===== src/rtl/ctrl_decode_queue_pkg.sv =====
// Shared types for the decode-queue slice.
//  - Opcode, funct3 and funct7 encodings for RV32I and RV32M.
//  - ALU, compare and mux-select enums used by later pipeline stages.
//  - rv32i_ctrl_packet_t, the control word carried from ID to EX.
//  - queue_entry_t, one FIFO slot: control word plus instruction, PC and illegal flag.
package ctrl_decode_queue_pkg;

    typedef enum logic [6:0] {
        op_lui   = 7'b0110111,
        op_auipc = 7'b0010111,
        op_jal   = 7'b1101111,
        op_jalr  = 7'b1100111,
        op_br    = 7'b1100011,
        op_load  = 7'b0000011,
        op_store = 7'b0100011,
        op_imm   = 7'b0010011,
        op_reg   = 7'b0110011
    } rv32i_opcode_t;

    typedef enum logic [2:0] {
        beq  = 3'b000, bne  = 3'b001, blt  = 3'b100,
        bge  = 3'b101, bltu = 3'b110, bgeu = 3'b111
    } branch_funct3_t;

    typedef enum logic [2:0] {
        ld_lb = 3'b000, ld_lh = 3'b001, ld_lw = 3'b010,
        ld_lbu = 3'b100, ld_lhu = 3'b101
    } load_funct3_t;

    typedef enum logic [2:0] {
        arith_add = 3'b000, arith_sll = 3'b001, arith_slt = 3'b010, arith_sltu = 3'b011,
        arith_xor = 3'b100, arith_sr  = 3'b101, arith_or  = 3'b110, arith_and  = 3'b111
    } arith_funct3_t;

    typedef enum logic [2:0] {
        md_mul = 3'd0, md_mulh = 3'd1, md_mulhsu = 3'd2, md_mulhu = 3'd3,
        md_div = 3'd4, md_divu = 3'd5, md_rem    = 3'd6, md_remu  = 3'd7
    } muldiv_funct3_t;

    // The encoding of the ALU ops lines up with arith funct3 for add/sll/xor/srl/or/and,
    // so op_imm/op_reg can cast funct3 straight into an aluop.
    typedef enum logic [2:0] {
        alu_add = 3'b000, alu_sll = 3'b001, alu_sra = 3'b010, alu_sub = 3'b011,
        alu_xor = 3'b100, alu_srl = 3'b101, alu_or  = 3'b110, alu_and = 3'b111
    } alu_ops_t;

    typedef enum logic {a1_rs1_out = 1'b0, a1_pc_out = 1'b1} alumux1_sel_t;

    typedef enum logic [2:0] {
        a2_i_imm = 3'd0, a2_u_imm = 3'd1, a2_b_imm = 3'd2,
        a2_s_imm = 3'd3, a2_j_imm = 3'd4, a2_rs2_out = 3'd5
    } alumux2_sel_t;

    typedef enum logic {cm_rs2_out = 1'b0, cm_i_imm = 1'b1} cmpmux_sel_t;

    typedef enum logic [3:0] {
        rf_alu_out = 4'd0, rf_br_en = 4'd1, rf_u_imm = 4'd2, rf_lw  = 4'd3,
        rf_pc_plus4 = 4'd4, rf_lb  = 4'd5, rf_lbu  = 4'd6, rf_lh  = 4'd7,
        rf_lhu = 4'd8, rf_md_out = 4'd9
    } regfilemux_sel_t;

    localparam logic [6:0] F7_BASE   = 7'b0000000;
    localparam logic [6:0] F7_ALT    = 7'b0100000;
    localparam logic [6:0] F7_MULDIV = 7'b0000001;

    typedef struct packed {
        logic [6:0]      opcode;
        logic [4:0]      rs1_addr;
        logic [4:0]      rs2_addr;
        logic [4:0]      rd_addr;
        alu_ops_t        aluop;
        branch_funct3_t  cmpop;
        alumux1_sel_t    alumux1_sel;
        alumux2_sel_t    alumux2_sel;
        cmpmux_sel_t     cmpmux_sel;
        regfilemux_sel_t regfilemux_sel;
        logic            load_regfile;
        logic            data_mem_read;
        logic            data_mem_write;
        logic [2:0]      mem_funct3;
        logic            is_branch;
        logic            is_jal;
        logic            is_jalr;
        logic            md_en;
        muldiv_funct3_t  mdop;
        logic            ex;
        logic            mem;
        logic            wb;
    } rv32i_ctrl_packet_t;

    typedef struct packed {
        rv32i_ctrl_packet_t ctrl;
        logic [31:0]        inst;
        logic [31:0]        pc;
        logic               illegal;
    } queue_entry_t;

endpackage


===== src/rtl/ctrl_decode_queue_decoder.sv =====
// Combinational RV32I (+ optional RV32M) decoder.
//  inst    : 32-bit instruction word
//  ctrl    : decoded control packet (all-zero defaults when illegal)
//  illegal : encoding not supported by this core configuration
module ctrl_decoder
    import ctrl_decode_queue_pkg::*;
#(
    parameter int ENABLE_M = 1
) (
    input  logic [31:0]        inst,
    output rv32i_ctrl_packet_t ctrl,
    output logic               illegal
);

    logic [6:0] opcode;
    logic [2:0] funct3;
    logic [6:0] funct7;
    logic [4:0] rd;

    assign opcode = inst[6:0];
    assign funct3 = inst[14:12];
    assign funct7 = inst[31:25];
    assign rd     = inst[11:7];

    // Main decode table. Every path starts from an all-zero packet; any illegal
    // encoding collapses back to that packet at the end so downstream stages see
    // no memory access, no writeback and no stage-enable bits.
    always_comb begin
        logic is_reg;
        ctrl          = '0;
        illegal       = 1'b0;
        is_reg        = (opcode == op_reg);
        ctrl.opcode   = opcode;
        ctrl.rs1_addr = inst[19:15];
        ctrl.rs2_addr = inst[24:20];
        ctrl.rd_addr  = rd;

        if (inst[1:0] != 2'b11) begin
            illegal = 1'b1;
        end else begin
            case (opcode)
                op_lui: begin
                    ctrl.regfilemux_sel = rf_u_imm;
                    ctrl.load_regfile   = 1'b1;
                    ctrl.ex             = 1'b1;
                    ctrl.wb             = 1'b1;
                end
                op_auipc: begin
                    ctrl.alumux1_sel    = a1_pc_out;
                    ctrl.alumux2_sel    = a2_u_imm;
                    ctrl.regfilemux_sel = rf_alu_out;
                    ctrl.load_regfile   = 1'b1;
                    ctrl.ex             = 1'b1;
                    ctrl.wb             = 1'b1;
                end
                op_jal: begin
                    ctrl.alumux1_sel    = a1_pc_out;
                    ctrl.alumux2_sel    = a2_j_imm;
                    ctrl.regfilemux_sel = rf_pc_plus4;
                    ctrl.load_regfile   = 1'b1;
                    ctrl.is_jal         = 1'b1;
                    ctrl.ex             = 1'b1;
                    ctrl.wb             = 1'b1;
                end
                op_jalr: begin
                    if (funct3 != 3'b000) illegal = 1'b1;
                    ctrl.alumux2_sel    = a2_i_imm;
                    ctrl.regfilemux_sel = rf_pc_plus4;
                    ctrl.load_regfile   = 1'b1;
                    ctrl.is_jalr        = 1'b1;
                    ctrl.ex             = 1'b1;
                    ctrl.wb             = 1'b1;
                end
                op_br: begin
                    if (funct3 == 3'b010 || funct3 == 3'b011) illegal = 1'b1;
                    ctrl.cmpop       = branch_funct3_t'(funct3);
                    ctrl.alumux1_sel = a1_pc_out;
                    ctrl.alumux2_sel = a2_b_imm;
                    ctrl.is_branch   = 1'b1;
                    ctrl.ex          = 1'b1;
                end
                op_load: begin
                    case (funct3)
                        ld_lb:   ctrl.regfilemux_sel = rf_lb;
                        ld_lh:   ctrl.regfilemux_sel = rf_lh;
                        ld_lw:   ctrl.regfilemux_sel = rf_lw;
                        ld_lbu:  ctrl.regfilemux_sel = rf_lbu;
                        ld_lhu:  ctrl.regfilemux_sel = rf_lhu;
                        default: illegal = 1'b1;
                    endcase
                    ctrl.alumux2_sel   = a2_i_imm;
                    ctrl.data_mem_read = 1'b1;
                    ctrl.mem_funct3    = funct3;
                    ctrl.load_regfile  = 1'b1;
                    ctrl.ex            = 1'b1;
                    ctrl.mem           = 1'b1;
                    ctrl.wb            = 1'b1;
                end
                op_store: begin
                    if (funct3 > 3'd2) illegal = 1'b1;
                    ctrl.alumux2_sel    = a2_s_imm;
                    ctrl.data_mem_write = 1'b1;
                    ctrl.mem_funct3     = funct3;
                    ctrl.ex             = 1'b1;
                    ctrl.mem            = 1'b1;
                end
                op_imm, op_reg: begin
                    ctrl.aluop          = alu_ops_t'(funct3);
                    ctrl.regfilemux_sel = rf_alu_out;
                    ctrl.load_regfile   = 1'b1;
                    ctrl.ex             = 1'b1;
                    ctrl.wb             = 1'b1;
                    if (is_reg) begin
                        ctrl.alumux2_sel = a2_rs2_out;
                        ctrl.cmpmux_sel  = cm_rs2_out;
                    end else begin
                        ctrl.alumux2_sel = a2_i_imm;
                        ctrl.cmpmux_sel  = cm_i_imm;
                    end
                    if (is_reg && funct7 == F7_MULDIV) begin
                        if (ENABLE_M != 0) begin
                            ctrl.md_en          = 1'b1;
                            ctrl.mdop           = muldiv_funct3_t'(funct3);
                            ctrl.regfilemux_sel = rf_md_out;
                        end else begin
                            illegal = 1'b1;
                        end
                    end else if (is_reg && funct7 == F7_ALT) begin
                        // Only sub and sra use the alternate funct7 on op_reg.
                        case (funct3)
                            arith_add: ctrl.aluop = alu_sub;
                            arith_sr:  ctrl.aluop = alu_sra;
                            default:   illegal = 1'b1;
                        endcase
                    end else if (is_reg && funct7 != F7_BASE) begin
                        illegal = 1'b1;
                    end else begin
                        // slt/sltu go through the comparator and write br_en;
                        // immediate shifts carry their funct7 in the immediate field.
                        case (funct3)
                            arith_slt: begin
                                ctrl.cmpop          = blt;
                                ctrl.regfilemux_sel = rf_br_en;
                            end
                            arith_sltu: begin
                                ctrl.cmpop          = bltu;
                                ctrl.regfilemux_sel = rf_br_en;
                            end
                            arith_sll: begin
                                if (!is_reg && funct7 != F7_BASE) illegal = 1'b1;
                            end
                            arith_sr: begin
                                if (!is_reg) begin
                                    if (funct7 == F7_ALT)       ctrl.aluop = alu_sra;
                                    else if (funct7 != F7_BASE) illegal = 1'b1;
                                end
                            end
                            default: ;
                        endcase
                    end
                end
                default: illegal = 1'b1;
            endcase
        end

        // Writes to x0 are suppressed here; wb still reflects the instruction class.
        if (illegal)          ctrl = '0;
        else if (rd == 5'd0)  ctrl.load_regfile = 1'b0;
    end

endmodule


===== src/rtl/ctrl_decode_queue.sv =====
// Decode stage with a DEPTH-entry FIFO between IF/ID and ID/EX.
//  clk, rst                    : clock, asynchronous active-high reset
//  flush                       : drop all queued packets at the next edge
//  in_valid/in_ready/in_inst/in_pc          : IF/ID side handshake and payload
//  out_valid/out_ready/out_ctrl/out_inst/out_pc/out_illegal : ID/EX side head packet
//  cnt_decoded/cnt_illegal     : saturating counts of accepted / accepted-illegal instructions
module ctrl_decode_queue
    import ctrl_decode_queue_pkg::*;
#(
    parameter int ENABLE_M = 1,
    parameter int DEPTH    = 2,
    parameter int CNT_W    = 32
) (
    input  logic               clk,
    input  logic               rst,
    input  logic               flush,
    input  logic               in_valid,
    output logic               in_ready,
    input  logic [31:0]        in_inst,
    input  logic [31:0]        in_pc,
    output logic               out_valid,
    input  logic               out_ready,
    output rv32i_ctrl_packet_t out_ctrl,
    output logic [31:0]        out_inst,
    output logic [31:0]        out_pc,
    output logic               out_illegal,
    output logic [CNT_W-1:0]   cnt_decoded,
    output logic [CNT_W-1:0]   cnt_illegal
);

    localparam int AW = $clog2(DEPTH);

    rv32i_ctrl_packet_t dec_ctrl;
    logic               dec_illegal;
    queue_entry_t       mem [DEPTH];
    queue_entry_t       head;
    logic [AW-1:0]      wr_ptr;
    logic [AW-1:0]      rd_ptr;
    logic [AW:0]        count;
    logic               push;
    logic               pop;

    ctrl_decoder #(
        .ENABLE_M (ENABLE_M)
    ) u_decoder (
        .inst    (in_inst),
        .ctrl    (dec_ctrl),
        .illegal (dec_illegal)
    );

    // in_ready depends only on occupancy, so a pop in the same cycle as full does
    // not open a slot until the following cycle. A push that coincides with flush
    // is dropped entirely, including from the counters.
    assign in_ready  = (count != (AW+1)'(DEPTH));
    assign out_valid = (count != '0);
    assign push      = in_valid & in_ready & ~flush;
    assign pop       = out_valid & out_ready;

    assign head        = mem[rd_ptr];
    assign out_ctrl    = head.ctrl;
    assign out_inst    = head.inst;
    assign out_pc      = head.pc;
    assign out_illegal = head.illegal;

    // Storage is cleared on reset so the head outputs read zero until the first push.
    always_ff @(posedge clk or posedge rst) begin
        if (rst) begin
            for (int i = 0; i < DEPTH; i++) mem[i] <= '0;
        end else if (push) begin
            mem[wr_ptr] <= '{ctrl: dec_ctrl, inst: in_inst, pc: in_pc, illegal: dec_illegal};
        end
    end

    // Pointers wrap naturally because DEPTH is a power of two; count carries the
    // extra bit needed to tell full from empty.
    always_ff @(posedge clk or posedge rst) begin
        if (rst) begin
            wr_ptr <= '0;
            rd_ptr <= '0;
            count  <= '0;
        end else if (flush) begin
            wr_ptr <= '0;
            rd_ptr <= '0;
            count  <= '0;
        end else begin
            if (push) wr_ptr <= wr_ptr + AW'(1);
            if (pop)  rd_ptr <= rd_ptr + AW'(1);
            if (push && !pop)      count <= count + (AW+1)'(1);
            else if (!push && pop) count <= count - (AW+1)'(1);
        end
    end

    // Performance counters stick at all-ones and survive flush.
    always_ff @(posedge clk or posedge rst) begin
        if (rst) begin
            cnt_decoded <= '0;
            cnt_illegal <= '0;
        end else if (push) begin
            if (cnt_decoded != '1)                cnt_decoded <= cnt_decoded + CNT_W'(1);
            if (dec_illegal && cnt_illegal != '1) cnt_illegal <= cnt_illegal + CNT_W'(1);
        end
    end

endmodule

===== config.mk =====
export PLATFORM = asap7
export DESIGN_NAME = ctrl_decode_queue
export DESIGN_NICKNAME = d
export VERILOG_FILES = /design/src/rtl/ctrl_decode_queue_pkg.sv /design/src/rtl/ctrl_decode_queue_decoder.sv /design/src/rtl/ctrl_decode_queue.sv
export SDC_FILE = /design/constraint.sdc
export NUM_CORES = 1
export LEC_CHECK = 0
export BUFFER_PORTS_ARGS = -buffer_cell BUFx2_ASAP7_75t_R
export CELL_PAD_IN_SITES_DETAIL_PLACEMENT = 0
export CELL_PAD_IN_SITES_GLOBAL_PLACEMENT = 1
export CORE_UTILIZATION = 42
export CORNER = BC
export CTS_CLUSTER_DIAMETER = 30
export DETAILED_ROUTE_END_ITERATION = 8
export GPL_ROUTABILITY_DRIVEN = 0
export HOLD_SLACK_MARGIN = 6.0
export PLACE_DENSITY = 0.9
export SLEW_MARGIN = 20
export SYNTH_ARGS = -nofsm -noshare
export SYNTH_HDL_FRONTEND = slang
export SYNTH_SLANG_ARGS = --single-unit
export TNS_END_PERCENT = 50

===== constraint.sdc =====
# times in ps, capacitances in fF
create_clock -name clk -period 675 [get_ports clk]
set_input_delay 135 -clock clk [delete_from_list [all_inputs] [get_ports clk]]
set_output_delay 135 -clock clk [all_outputs]
set_load 0.5 [all_outputs]

Word-level counts from Yosys, hierarchy flattened

Cells that the tools add are included.

Flip-flop bits (word level): 304
Output and inout bits: 184
Word-level logic and storage cells: 188

Multiplexer cells: 65
Order comparisons: 4
Equal/unequal tests: 20
$add $sub $neg: 6
Reductions and logical operators: 32
Bitwise gates (word level): 6

Operators with widths:

| kind                    | number |
|---|---|
| $mux W118               | 4 |
| $bwmux W236             | 1 |
| $demux W118 S1          | 1 |
| $add A32 B1 Y32 const B | 2 |
| $ne A32 B32 Y1 const B  | 2 |
| $mux W37                | 1 |
| $mux W31                | 1 |
| $mux W1                 | 30 |
| $eq A7 B6 Y1 const B    | 4 |
| $pmux W5 S5             | 1 |
| $mux W4                 | 6 |
| $eq A7 B7 Y1 const B    | 3 |
| $mux W3                 | 7 |
| $pmux W4 S5             | 1 |
| $pmux W3 S2             | 3 |
| $mux W15                | 1 |
| $pmux W3 S5             | 1 |
| $eq A7 B5 Y1 const B    | 2 |
| $mux W6                 | 2 |
| $reduce_or A2 Y1        | 5 |
| $reduce_or A9 Y1        | 1 |
| $logic_and A1 B1 Y1     | 8 |
| $eq A7 B1 Y1 const B    | 1 |
| $eq A7 B2 Y1 const B    | 1 |
| 27 further kinds        | 44 |

Logic depth before layout (Yosys ltp)

Gate-level depths: netlist (run 1).

Depth after elaboration: 12
Depth in mapped cells: 10

Modules after synthesis

Synthesis (run 1) repeated with hierarchy kept, for this count alone.

Cell total of the unflattened synthesis: 1654
Area, all modules: 237.158 sq um

By module, submodules not included:

| module            | area each (sq um) | seq. area each (sq um) | cells an instance | times used |
|---|---|---|---|---|
| ctrl_decode_queue | 223.570           | 115.240                | 1520              | 1 |
| ctrl_decoder      | 13.589            | 0.000                  | 134               | 1 |

Worst setup path after synthesis (run 1)

OpenSTA, ideal clock, no wires.

Path type: input to register
Start: input port in_inst[3]
End: register cnt_illegal[28]
Path slack: 328.0 ps
Arrival time: 332.3 ps
Setup time: 14.7 ps
Stages on the path: 9
Buffers on the path: 2
Cell sequence: BUFx6f -> NOR2x2 -> AND5x1 -> OA22x2 -> AND4x1 -> AOI211x1 -> BUFx3 -> OR5x1 -> XNOR2x2

Longest elaborated chain between the ends: 12

Ends and longest elaborated chain:

| element                              | RTL line                                                         | RTL |
|---|---|---|
| from (decl)                          | ctrl_decode_queue.sv:19                                          | `input logic [31:0] in_inst,` |
| $eq A7 B6 Y1                         | ctrl_decode_queue_decoder.sv:32, ctrl_decode_queue_decoder.sv:41 |  |
| $logic_not A1 Y1                     | ctrl_decode_queue_decoder.sv:150                                 | `if (!is_reg && funct7 != F7_BASE) illegal = 1'b1;` |
| $logic_and A1 B1 Y1                  | ctrl_decode_queue_decoder.sv:150                                 |  |
| $mux W1                              | ctrl_decode_queue_decoder.sv:150                                 |  |
| $pmux W1 S2                          | ctrl_decode_queue_decoder.sv:140                                 | `case (funct3)` |
| $mux W1                              | ctrl_decode_queue_decoder.sv:135                                 | `end else if (is_reg && funct7 != F7_BASE) begin` |
| $mux W1                              | ctrl_decode_queue_decoder.sv:128                                 | `end else if (is_reg && funct7 == F7_ALT) begin` |
| $mux W1                              | ctrl_decode_queue_decoder.sv:120                                 | `if (is_reg && funct7 == F7_MULDIV) begin` |
| $pmux W1 S6 *                        | ctrl_decode_queue_decoder.sv:41                                  | `case (opcode)` |
| $mux W1 *                            | ctrl_decode_queue_decoder.sv:38                                  | `if (inst[1:0] != 2'b11) begin` |
| $logic_and A1 B1 Y1 *                | ctrl_decode_queue.sv:100                                         | `if (dec_illegal && cnt_illegal != '1) cnt_illegal <= cnt_illegal + CNT_W'(1);` |
| $reduce_and A2 Y1 (no source line) * | -                                                                |  |
| to (signal assigned)                 | ctrl_decode_queue.sv:100                                         |  |
| to (decl)                            | ctrl_decode_queue.sv:28                                          | `output logic [CNT_W-1:0] cnt_illegal` |

Mark *: on every way between the ends. The rest lies on a longest branch, timed or not.
A chain may end at the register's enable or synchronous reset.

Worst setup path after layout (run 1)

Start: register rd_ptr
End: output port out_inst[25]

Longest elaborated chain between the ends: 4

Ends and longest elaborated chain:

| element                                      | RTL line                | RTL |
|---|---|---|
| from (decl)                                  | ctrl_decode_queue.sv:38 | `logic [AW-1:0] rd_ptr;` |
| from (signal assigned)                       | ctrl_decode_queue.sv:87 | `if (pop) rd_ptr <= rd_ptr + AW'(1);` |
| $not A1 Y2 (implied by the code)             | ctrl_decode_queue.sv:59 | `assign head = mem[rd_ptr];` |
| $mux W118 (implied by the code) (3 in a row) | ctrl_decode_queue.sv:59 |  |
| to (decl)                                    | ctrl_decode_queue.sv:24 | `output logic [31:0] out_inst,` |

Every way passes these cells. The select of a mux whose other input is x is not followed.

==> impl_metrics.csv, run 1 <==
group,metric,value,unit
place,placed_cells,2218,
synth,synth-seq-cells,298,
floorplan,die_height,25.2,um
finish,finalNonFillerCells,2250,
floorplan,die_x,25.2,um
min_path,min_from,"cnt_illegal[31]$_DFFE_PP0P_",
global_route,grtUsagem2,0.218,
detailed_routing,wl_per_cell,2.27,um
floorplan,start_util,0.425,
place,numPortBuffers,252,
worst_setup_path,crit_buf_inv,2,
synth,ys_types,32,
timing,rsz0062_at_grt,"no",
synth,synth_top_area_frac,0.500,
worst_setup_path,r2r-start,"wr_ptr$_DFFE_PP0P_",
place,dp_slack,258,ps
worst_setup_path,crit_required,540,ps
global_route,m4_usage,0.0299,
timing,max-slew-margin-rel,0.290,
synth,syn_inst,1595,
cts,clock_latency,69,ps
detailed_routing,drtAntennaViolNets,0,
timing,drv_slew,0,
floorplan,rows,85,
worst_setup_path,worstPathMaxFanout,72,
place,dp_hpwl,3490,um
cts,clk_pin_slew,16,ps
synth,synthTopCellsByArea,"DFFASRHQNx1 (50%), OA21x2 (12%), NAND2x1 (7.7%)",
global_route,top_usage_layer,"M2",
cts,postCtsSetupRepairBufs,0,
run,max_cap_violations,0,
global_route,grt_usage,0.0949,
synth,synth.yosys.seq_area_share,0.500,
timing,tightestPinTransition,227,ps
detailed_routing,num_vias,16000,
synth,ys_warn_count,1,
timing,hold_ws,40.0,ps
detailed_routing,via_per_inst,7.12,
detailed_routing,drt-total-wl,5110,um
cts,cts_root_buffer,"BUFx8",
finish,antenna_cells,0,
timing,setup_tns,0,ps
finish,drive_gt1_frac,0.321,
min_path,min_path_type,"register to register",
timing,skew,7.20,ps
detailed_routing,drc,0,
floorplan,die_area,635,sq um
timing,final-setup-viol-count,0,
worst_setup_path,path_cells,"BUFx6f > NAND2x1 > OA21x2 > BUFx2",
cts,tritoncts.num_buffers,18,
worst_setup_path,crit_type,"register to output pin",
power_and_ir_drop,ir_worst_vdd,2100,uV
worst_setup_path,crit_path_end_kind,"output pin",
finish,n_fill_cell,2712,
worst_setup_path,slowest_stage,"DFFASRHQNx1",
cts,cts_tree,"built",
finish,num-nets-final,2137,
worst_setup_path,critical_path.startpoint,"rd_ptr$_DFFE_PP0P_",
detailed_routing,drt_first_iter_violations,420,
global_route,grt_pass1_vias,14700,
finish,area_delta_synth_final,16.6,%
detailed_routing,drt_pass1_iterations,4,
cts,cts_resized,0,
power_and_ir_drop,finalPower,1.81,mW
synth,yosysTopAreaCell,"DFFASRHQNx1",
timing,fin_crit,470,ps
global_route,grt_pass1_wl,7930,um
cts,cts.path.max_buffers,3,
synth,synth_area,226,sq um
worst_setup_path,slowest_delay,103,ps
outcome,status,"complete, no violations",
timing,finalHoldViolCount,0,
floorplan,core_area,532,sq um
cts,cts_hold_buf,0,
timing,post-route-period-util,0.696,
worst_setup_path,worstPathArrival,335,ps
global_route,grt_max_degree,103,
power_and_ir_drop,power.density,6880,nW/um^2
worst_setup_path,crit_family,"flip-flops",
cts,cts_sinks,298,
worst_setup_path,critPathLaunchType,"register",
global_route,m3_usage,0.195,
power_and_ir_drop,p_leak,132,nW
timing,fmax,2130,MHz
global_route,gr-total-overflow,0,
synth,synth_area_per_cell,0.142,sq um
timing,worst_slack,205,ps
floorplan,ios,253,
cts,htree_levels,1,
-- routing by layer --
metal  routed length, um  up-vias
M7                     0        -
M6                     0        0
M5                   187        0
M4                   501      177
M3                  2540      939
M2                  1880     9070
M1                     -     5842
-- cells in the mapped netlist --
cell type      n
AND4x1         6
AO31x2         1
AOI21x1       10
OR5x1         22
AO32x1        13
NOR2x1        24
OA21x2       262
AO21x1        91
XNOR2x1        7
OR4x1         30
BUFx6f         1
XNOR2x2       47
TIEHIx1        1
AO22x1         7
OA211x2        2
INVx1        229
OAI21x1        8
XOR2x2         2
OA22x2         1
AND3x1        66
AND5x1         3
OR2x2         16
NOR2x2         1
AO211x2        1
NAND2x1      198
DFFASRHQNx1  298
NOR3x1         2
BUFx3          8
BUFx2        104
AND2x2        31
OR3x1        102
AOI211x1       1
-- layout make-up --
type | count | area (sq um) | area share
clock buffers | 26 | 6.91 | 0.0262
clock inverters | 6 | 0.773 | 0.00293
inverters | 229 | 10.1 | 0.0383
multi-input cells | 954 | 94.7 | 0.359
flip-flops and latches | 298 | 113 | 0.428
well taps | 170 | 4.96 | 0.0188
tie cells | 298 | 13.0 | 0.0494
repair buffers | 269 | 20.2 | 0.0766
-- final timing paths --
path | end | slack, ps | cells after the start
worst max-delay path | out_inst[25] | 205 | 4
worst min-delay path | cnt_illegal[31]$_DFFE_PP0P_ | 40 | 1
worst max register to register | mem[133]$_DFFE_PP0P_ | 297 | 3
worst min register to register | cnt_illegal[31]$_DFFE_PP0P_ | 40 | 1
max in group asynchronous | cnt_illegal[18]$_DFFE_PP0P_ | 440 | 3
min in group asynchronous | mem[9]$_DFFE_PP0P_ | 78 | 2
-- registers in the layout, summed over array words and instances, names as in the netlist --
register,count
mem,230
cnt_decoded,32
cnt_illegal,32
count,2
rd_ptr,1
wr_ptr,1
-- metrics by stage --
stage	instance area, sq um	utilization
detailed placement	256	0.482
CTS	264	0.496
global placement	256	0.482
floorplan	239	-
finish	264	0.496
global route	264	0.496
-- placed cells by master (no fill, tap or decap), drive strengths merged, types with 13 or more instances in the layout --
cell / count
DFFASRHQN: 298
TIEHI: 298
BUF: 295
OA21: 262
INV: 234
NAND2: 198
OR3: 102
AO21: 91
AND3: 66
XNOR2: 54
AND2: 31
OR4: 30
NOR2: 25
OR5: 22
OR2: 16
AO32: 13
-- power breakdown --
part           internal (mW)  total (mW)  switching [mW]
Sequential             0.681       0.756          0.0756
Combinational          0.285       0.520           0.235
Clock                  0.293       0.538           0.245
Total                   1.26        1.81           0.555
-- kinds of logic after synthesis --
| family | after synthesis | synth area share |
|---|---|---|
| AND/OR/NAND/NOR | 501 | 0.200 |
| other | 1 | 0.000193 |
| XOR/XNOR | 56 | 0.0402 |
| flip-flops | 298 | 0.500 |
| AO/OA/AOI/OAI | 397 | 0.178 |
| buffers and inverters | 342 | 0.0816 |
(Power assumes the default switching activity.)
==> run 2: changes to the inputs <==
Settings changed: CORE_UTILIZATION 42 to 47, PLACE_DENSITY 0.9 to 0.95.
Clock period 675 ps to 474 ps, I/O delays scaled along.
==> run 2 against run 1 <==
Clock power grew 28%. Cell count shrank 0.18%. Core utilization grew 6.1 points.
==> impl_metrics.csv, run 2 (synthesis gave the netlist of run 1 again) <==
group,metric,value,unit
place,dp_hpwl,3490,um
cts,htree_levels,1,
power_and_ir_drop,internal_power,1.73,mW
finish,largest_reg_flops,230,
power_and_ir_drop,p_sw,0.782,mW
floorplan,die_height,23.9,um
timing,skew,6.88,ps
finish,largest-register,"mem",
timing,max-slew-margin-rel,0.406,
finish,n_fill_cell,2452,
global_route,gr-total-overflow,0,
worst_setup_path,critical_path.startpoint,"rd_ptr$_DFFE_PP0P_",
global_route,grt_usage,0.104,
finish,multi_input_area,94.7,sq um
place,numPortBuffers,252,
finish,drive_gt1_frac,0.323,
detailed_routing,drc,0,
detailed_routing,num_vias,16100,
worst_setup_path,critPathLaunchType,"register",
finish,seq_area,113,sq um
finish,biggestRegsByFlops,"mem: 230 flops, cnt_decoded: 32 flops, cnt_illegal: 32 flops",
finish,layout_common_cells,"DFFASRHQNx1 (298), TIEHIx1 (298), OA21x2 (262)",
worst_setup_path,worstPathArrival,309,ps
power_and_ir_drop,ir_worst_vdd,7270,uV
global_route,grt_max_degree,82,
finish,post-route-util,0.557,
detailed_routing,drt-total-wl,5030,um
floorplan,rows,80,
timing,post-route-period-util,0.852,
worst_setup_path,crit_required,379,ps
floorplan,start_util,0.479,
floorplan,ios,253,
outcome,status,"complete, no violations",
worst_setup_path,r2r-start,"cnt_illegal[0]$_DFFE_PP0P_",
power_and_ir_drop,sw_frac_of_total,0.312,
timing,fmax,2480,MHz
cts,clk_pin_slew,14,ps
power_and_ir_drop,power.density,9540,nW/um^2
timing,drv_slew,0,
worst_setup_path,worstPathMaxFanout,65,
cts,tritoncts.num_buffers,17,
detailed_routing,wl_per_cell,2.24,um
cts,cts_resized,0,
finish,num-nets-final,2146,
floorplan,die_x,23.9,um
floorplan,core_area,472,sq um
detailed_routing,drt_pass1_iterations,4,
cts,cts_sinks,298,
timing,finalHoldViolCount,0,
cts,cts_root_buffer,"BUFx8",
detailed_routing,via_per_inst,7.15,
timing,rsz0062_at_grt,"no",
power_and_ir_drop,clkPwrFrac,0.275,
floorplan,die_area,573,sq um
worst_setup_path,crit_type,"register to output pin",
timing,fin_crit,404,ps
worst_setup_path,endpoint,"out_inst[15]",
timing,setup_tns,0,ps
power_and_ir_drop,p_comb_frac,0.298,
worst_setup_path,reg2reg_to,"cnt_illegal[22]$_DFFE_PP0P_",
finish,antenna_cells,0,
cts,cts.path.max_buffers,3,
worst_setup_path,crit_path_end_kind,"output pin",
power_and_ir_drop,p_seq_frac,0.427,
cts,postCtsSetupRepairBufs,0,
run,max_cap_violations,0,
cts,cts_tree,"built",
finish,area_delta_synth_final,16.4,%
global_route,grt_pass1_vias,14900,
cts,cts_hold_buf,0,
timing,final-setup-viol-count,0,
timing,tightestPinTransition,190,ps
detailed_routing,drtAntennaViolNets,0,
worst_setup_path,ff2ff_path_depth,7,
global_route,grt_pass1_wl,7810,um
worst_setup_path,rrSetupSlack,171,ps
detailed_routing,drt_first_iter_violations,375,
min_path,min_path_type,"input pin to asynchronous set/reset pin",
cts,clock_latency,67,ps
power_and_ir_drop,p_leak,132,nW
-- run 2: cell count changes in the layout (fill, tap and decap cells not counted), sizes merged --
cell / previous run / this run
BUF: 295 / 299
CKINVDC: 1 / 0
INV: 234 / 237
-- run 2: power by group through the flow --
stage          combinational, mW  clock, mW  sequential (mW)
5_1_grt                    0.785      0.724             1.08
3_3_place_gp               0.740          0             1.09
4_1_cts                    0.750      0.699             1.07
2_1_floorplan              0.563          0             1.08
3_5_place_dp               0.747          0             1.09
6_report                   0.747      0.691             1.07
-- run 2: critical path, stage by stage, from the launching register on --
cell	delay [ps]
DFFASRHQNx1	83
BUFx6f	37
NAND2x1	33
OA21x2	21
BUFx2	14
-- run 2: layout make-up --
cell class,instances,area share
flip-flops and latches,298,0.429
well taps,160,0.0177
multi-input cells,954,0.360
clock inverters,8,0.00260
inverters,229,0.0383
clock buffers,20,0.0217
tie cells,298,0.0495
repair buffers,279,0.0808
-- run 2: stage by stage --
step           instances  total power [mW]  hold slack [ps]  worst slack (ps)  area, sq um
5_1_grt             2246              2.59             36.5              66.9          263
3_3_place_gp        2218              1.83             39.3               106          257
3_5_place_dp        2218              1.84             39.7               104          257
2_1_floorplan       1892              1.65             37.8              98.6          239
6_report            2246              2.51             36.8              70.2          263
4_1_cts             2246              2.52             37.2               101          263
-- run 2: worst min path at each step --
| stage | startpoint | endpoint | cells past startpoint |
|---|---|---|---|
| 2_1_floorplan | cnt_decoded[31]$_DFFE_PP0P_ | cnt_decoded[31]$_DFFE_PP0P_ | 1 |
| 6_report | rst | mem[129]$_DFFE_PP0P_ | 2 |
| 5_1_grt | in_pc[19] | mem[138]$_DFFE_PP0P_ | 2 |
| 4_1_cts | in_pc[28] | mem[147]$_DFFE_PP0P_ | 2 |
| 3_3_place_gp | cnt_illegal[31]$_DFFE_PP0P_ | cnt_illegal[31]$_DFFE_PP0P_ | 1 |
| 3_5_place_dp | cnt_illegal[31]$_DFFE_PP0P_ | cnt_illegal[31]$_DFFE_PP0P_ | 1 |
-- run 2: per-layer routing --
metal	wire (um)	track usage	up-vias
M3	2540	0.221	1062
M6	0	0	0
M7	0	0	-
M5	165	0.0182	2
M4	596	0.0324	177
M1	-	-	5858
M2	1730	0.240	8969
==> run 3: changes to the inputs <==
Settings changed: CORE_MARGIN set to 2, SETUP_SLACK_MARGIN set to 20.0, SKIP_LAST_GASP set to 1.
==> run 3 against run 2 <==
Global-route usage decreased by 1.4 points. Worst hold slack better by 3.2 ps. Cell count hardly changed. Clock-buffer cell count grew 3. Sequential power about the same. Setup slack gained 8.8 ps. Critical endpoint is now out_ctrl[40]. Critical path depth stayed put. Routed wire length grew 4.8%. Sequential share of layout area is 0.074 points lower. Die area increased by 17%.
==> impl_metrics.csv, run 3 (synthesis gave the netlist of run 1 again) <==
group,metric,value,unit
detailed_routing,drt_first_iter_violations,463,
cts,cts_sinks,298,
finish,largest-register,"mem",
cts,htree_levels,1,
worst_setup_path,critPathLaunchType,"register",
worst_setup_path,endpoint,"out_ctrl[40]",
worst_setup_path,r2r-start,"count[1]$_DFFE_PP0P_",
floorplan,die_area,672,sq um
worst_setup_path,slowest_stage,"DFFASRHQNx1",
finish,finalNonFillerCells,2244,
detailed_routing,via_per_inst,7.20,
cts,tritoncts.num_buffers,17,
worst_setup_path,worstPathArrival,300,ps
worst_setup_path,crit_required,379,ps
floorplan,start_util,0.479,
finish,drive_gt1_frac,0.322,
power_and_ir_drop,ir_worst_vdd,5700,uV
cts,postCtsSetupRepairBufs,0,
min_path,min_path_type,"register to register",
global_route,grt_pass1_wl,8050,um
timing,finalHoldViolCount,0,
detailed_routing,drtAntennaViolNets,0,
detailed_routing,wl_per_cell,2.35,um
run,max_cap_violations,0,
finish,multi_input_area,94.7,sq um
worst_setup_path,ff2ff_path_depth,7,
worst_setup_path,reg2reg_to,"mem[124]$_DFFE_PP0P_",
timing,tightestPinTransition,229,ps
finish,num-nets-final,2144,
worst_setup_path,critical_path.startpoint,"rd_ptr$_DFFE_PP0P_",
floorplan,die_height,25.9,um
power_and_ir_drop,power.density,9540,nW/um^2
finish,n_fill_cell,2472,
place,placed_cells,2216,
finish,antenna_cells,0,
global_route,grt_usage,0.0908,
detailed_routing,drt_pass1_iterations,4,
global_route,grt_pass1_vias,14600,
worst_setup_path,crit_path_end_kind,"output pin",
detailed_routing,drt-total-wl,5270,um
floorplan,rows,80,
cts,cts_root_buffer,"BUFx8",
worst_setup_path,path_cells,"BUFx6f > NAND2x1 > OA21x2 > BUFx2",
finish,layout_common_cells,"DFFASRHQNx1 (298), TIEHIx1 (298), OA21x2 (262)",
worst_setup_path,crit_type,"register to output pin",
finish,biggestRegsByFlops,"mem: 230 flops, cnt_decoded: 32 flops, cnt_illegal: 32 flops",
place,dp_hpwl,3690,um
timing,max-slew-margin-rel,0.284,
timing,drv_slew,0,
floorplan,die_x,25.9,um
floorplan,ios,253,
detailed_routing,drc,0,
finish,area_delta_synth_final,16.6,%
outcome,status,"complete, no violations",
cts,cts.path.max_buffers,3,
timing,skew,5.97,ps
worst_setup_path,rrSetupSlack,164,ps
cts,cts_tree,"built",
finish,largest_reg_flops,230,
timing,fin_crit,395,ps
timing,post-route-period-util,0.833,
worst_setup_path,worstPathMaxFanout,38,
place,numPortBuffers,252,
cts,cts_resized,0,
finish,seq_area,113,sq um
timing,final-setup-viol-count,0,
global_route,grt_max_degree,124,
cts,clock_latency,65,ps
min_path,whs_path_depth,1,
power_and_ir_drop,p_leak,132,nW
detailed_routing,num_vias,16100,
cts,cts_hold_buf,0,
cts,clk_pin_slew,15,ps
worst_setup_path,slowest_delay,110,ps
floorplan,core_area,472,sq um
timing,setup_tns,0,ps
global_route,gr-total-overflow,0,
timing,rsz0062_at_grt,"no",
timing,fmax,2530,MHz
==> run 3: power by group <==
part / leakage (nW) / total (mW) / internal (mW) / switching, mW
registers: 33.9 / 1.07 / 0.969 / 0.104
clock network: 6.19 / 0.694 / 0.357 / 0.336
logic: 92.3 / 0.748 / 0.408 / 0.340
==> run 3: per-stage QoR <==
step	total power, mW	setup slack [ps]	area, sq um	hold slack (ps)	util
after floorplan	1.65	98.6	239	37.8	-
after global placement	1.83	110	257	39.3	0.544
after detailed placement	1.84	103	257	39.6	0.544
after CTS	2.53	87.9	264	39.8	0.558
after global routing	2.60	72.7	264	37.2	0.558
final	2.51	79.0	264	40.0	0.558
==> run 3: cell type report <==
type | instances | area share
clock inverters | 5 | 0.00243
tie cells | 298 | 0.0494
well taps | 160 | 0.0177
repair buffers | 277 | 0.0815
inverters | 229 | 0.0383
multi-input cells | 954 | 0.359
flip-flops and latches | 298 | 0.429
clock buffers | 23 | 0.0227
==> run 3: how the worst min path moves through the flow <==
stage                                              to  slack, ps                         from
final                              mem[0]$_DFFE_PP0P_         40           mem[0]$_DFFE_PP0P_
after global routing             mem[127]$_DFFE_PP0P_         37                     in_pc[8]
after global placement             mem[0]$_DFFE_PP0P_         39           mem[0]$_DFFE_PP0P_
after floorplan           cnt_decoded[31]$_DFFE_PP0P_         38  cnt_decoded[31]$_DFFE_PP0P_
after CTS                         mem[38]$_DFFE_PP0P_         40          mem[38]$_DFFE_PP0P_
after detailed placement          mem[38]$_DFFE_PP0P_         40          mem[38]$_DFFE_PP0P_
==> run 3: per-layer routing <==
metal	up-vias	part of all wire	GRT usage	wire (um)
M3	1041	0.49	0.183	2560
M2	9076	0.35	0.205	1860
M5	0	0.042	0.0239	222
M6	0	0	0	0
M1	5853	-	-	-
M4	179	0.12	0.0320	633
M7	-	0	0	0
==> run 3: worst max-delay path: cells and delay by family (launching register included) <==
kind / cells / cell delay [ps]
compound gates: 1 / 19
simple gates: 1 / 23
buf+inv: 2 / 57
flops: 1 / 110
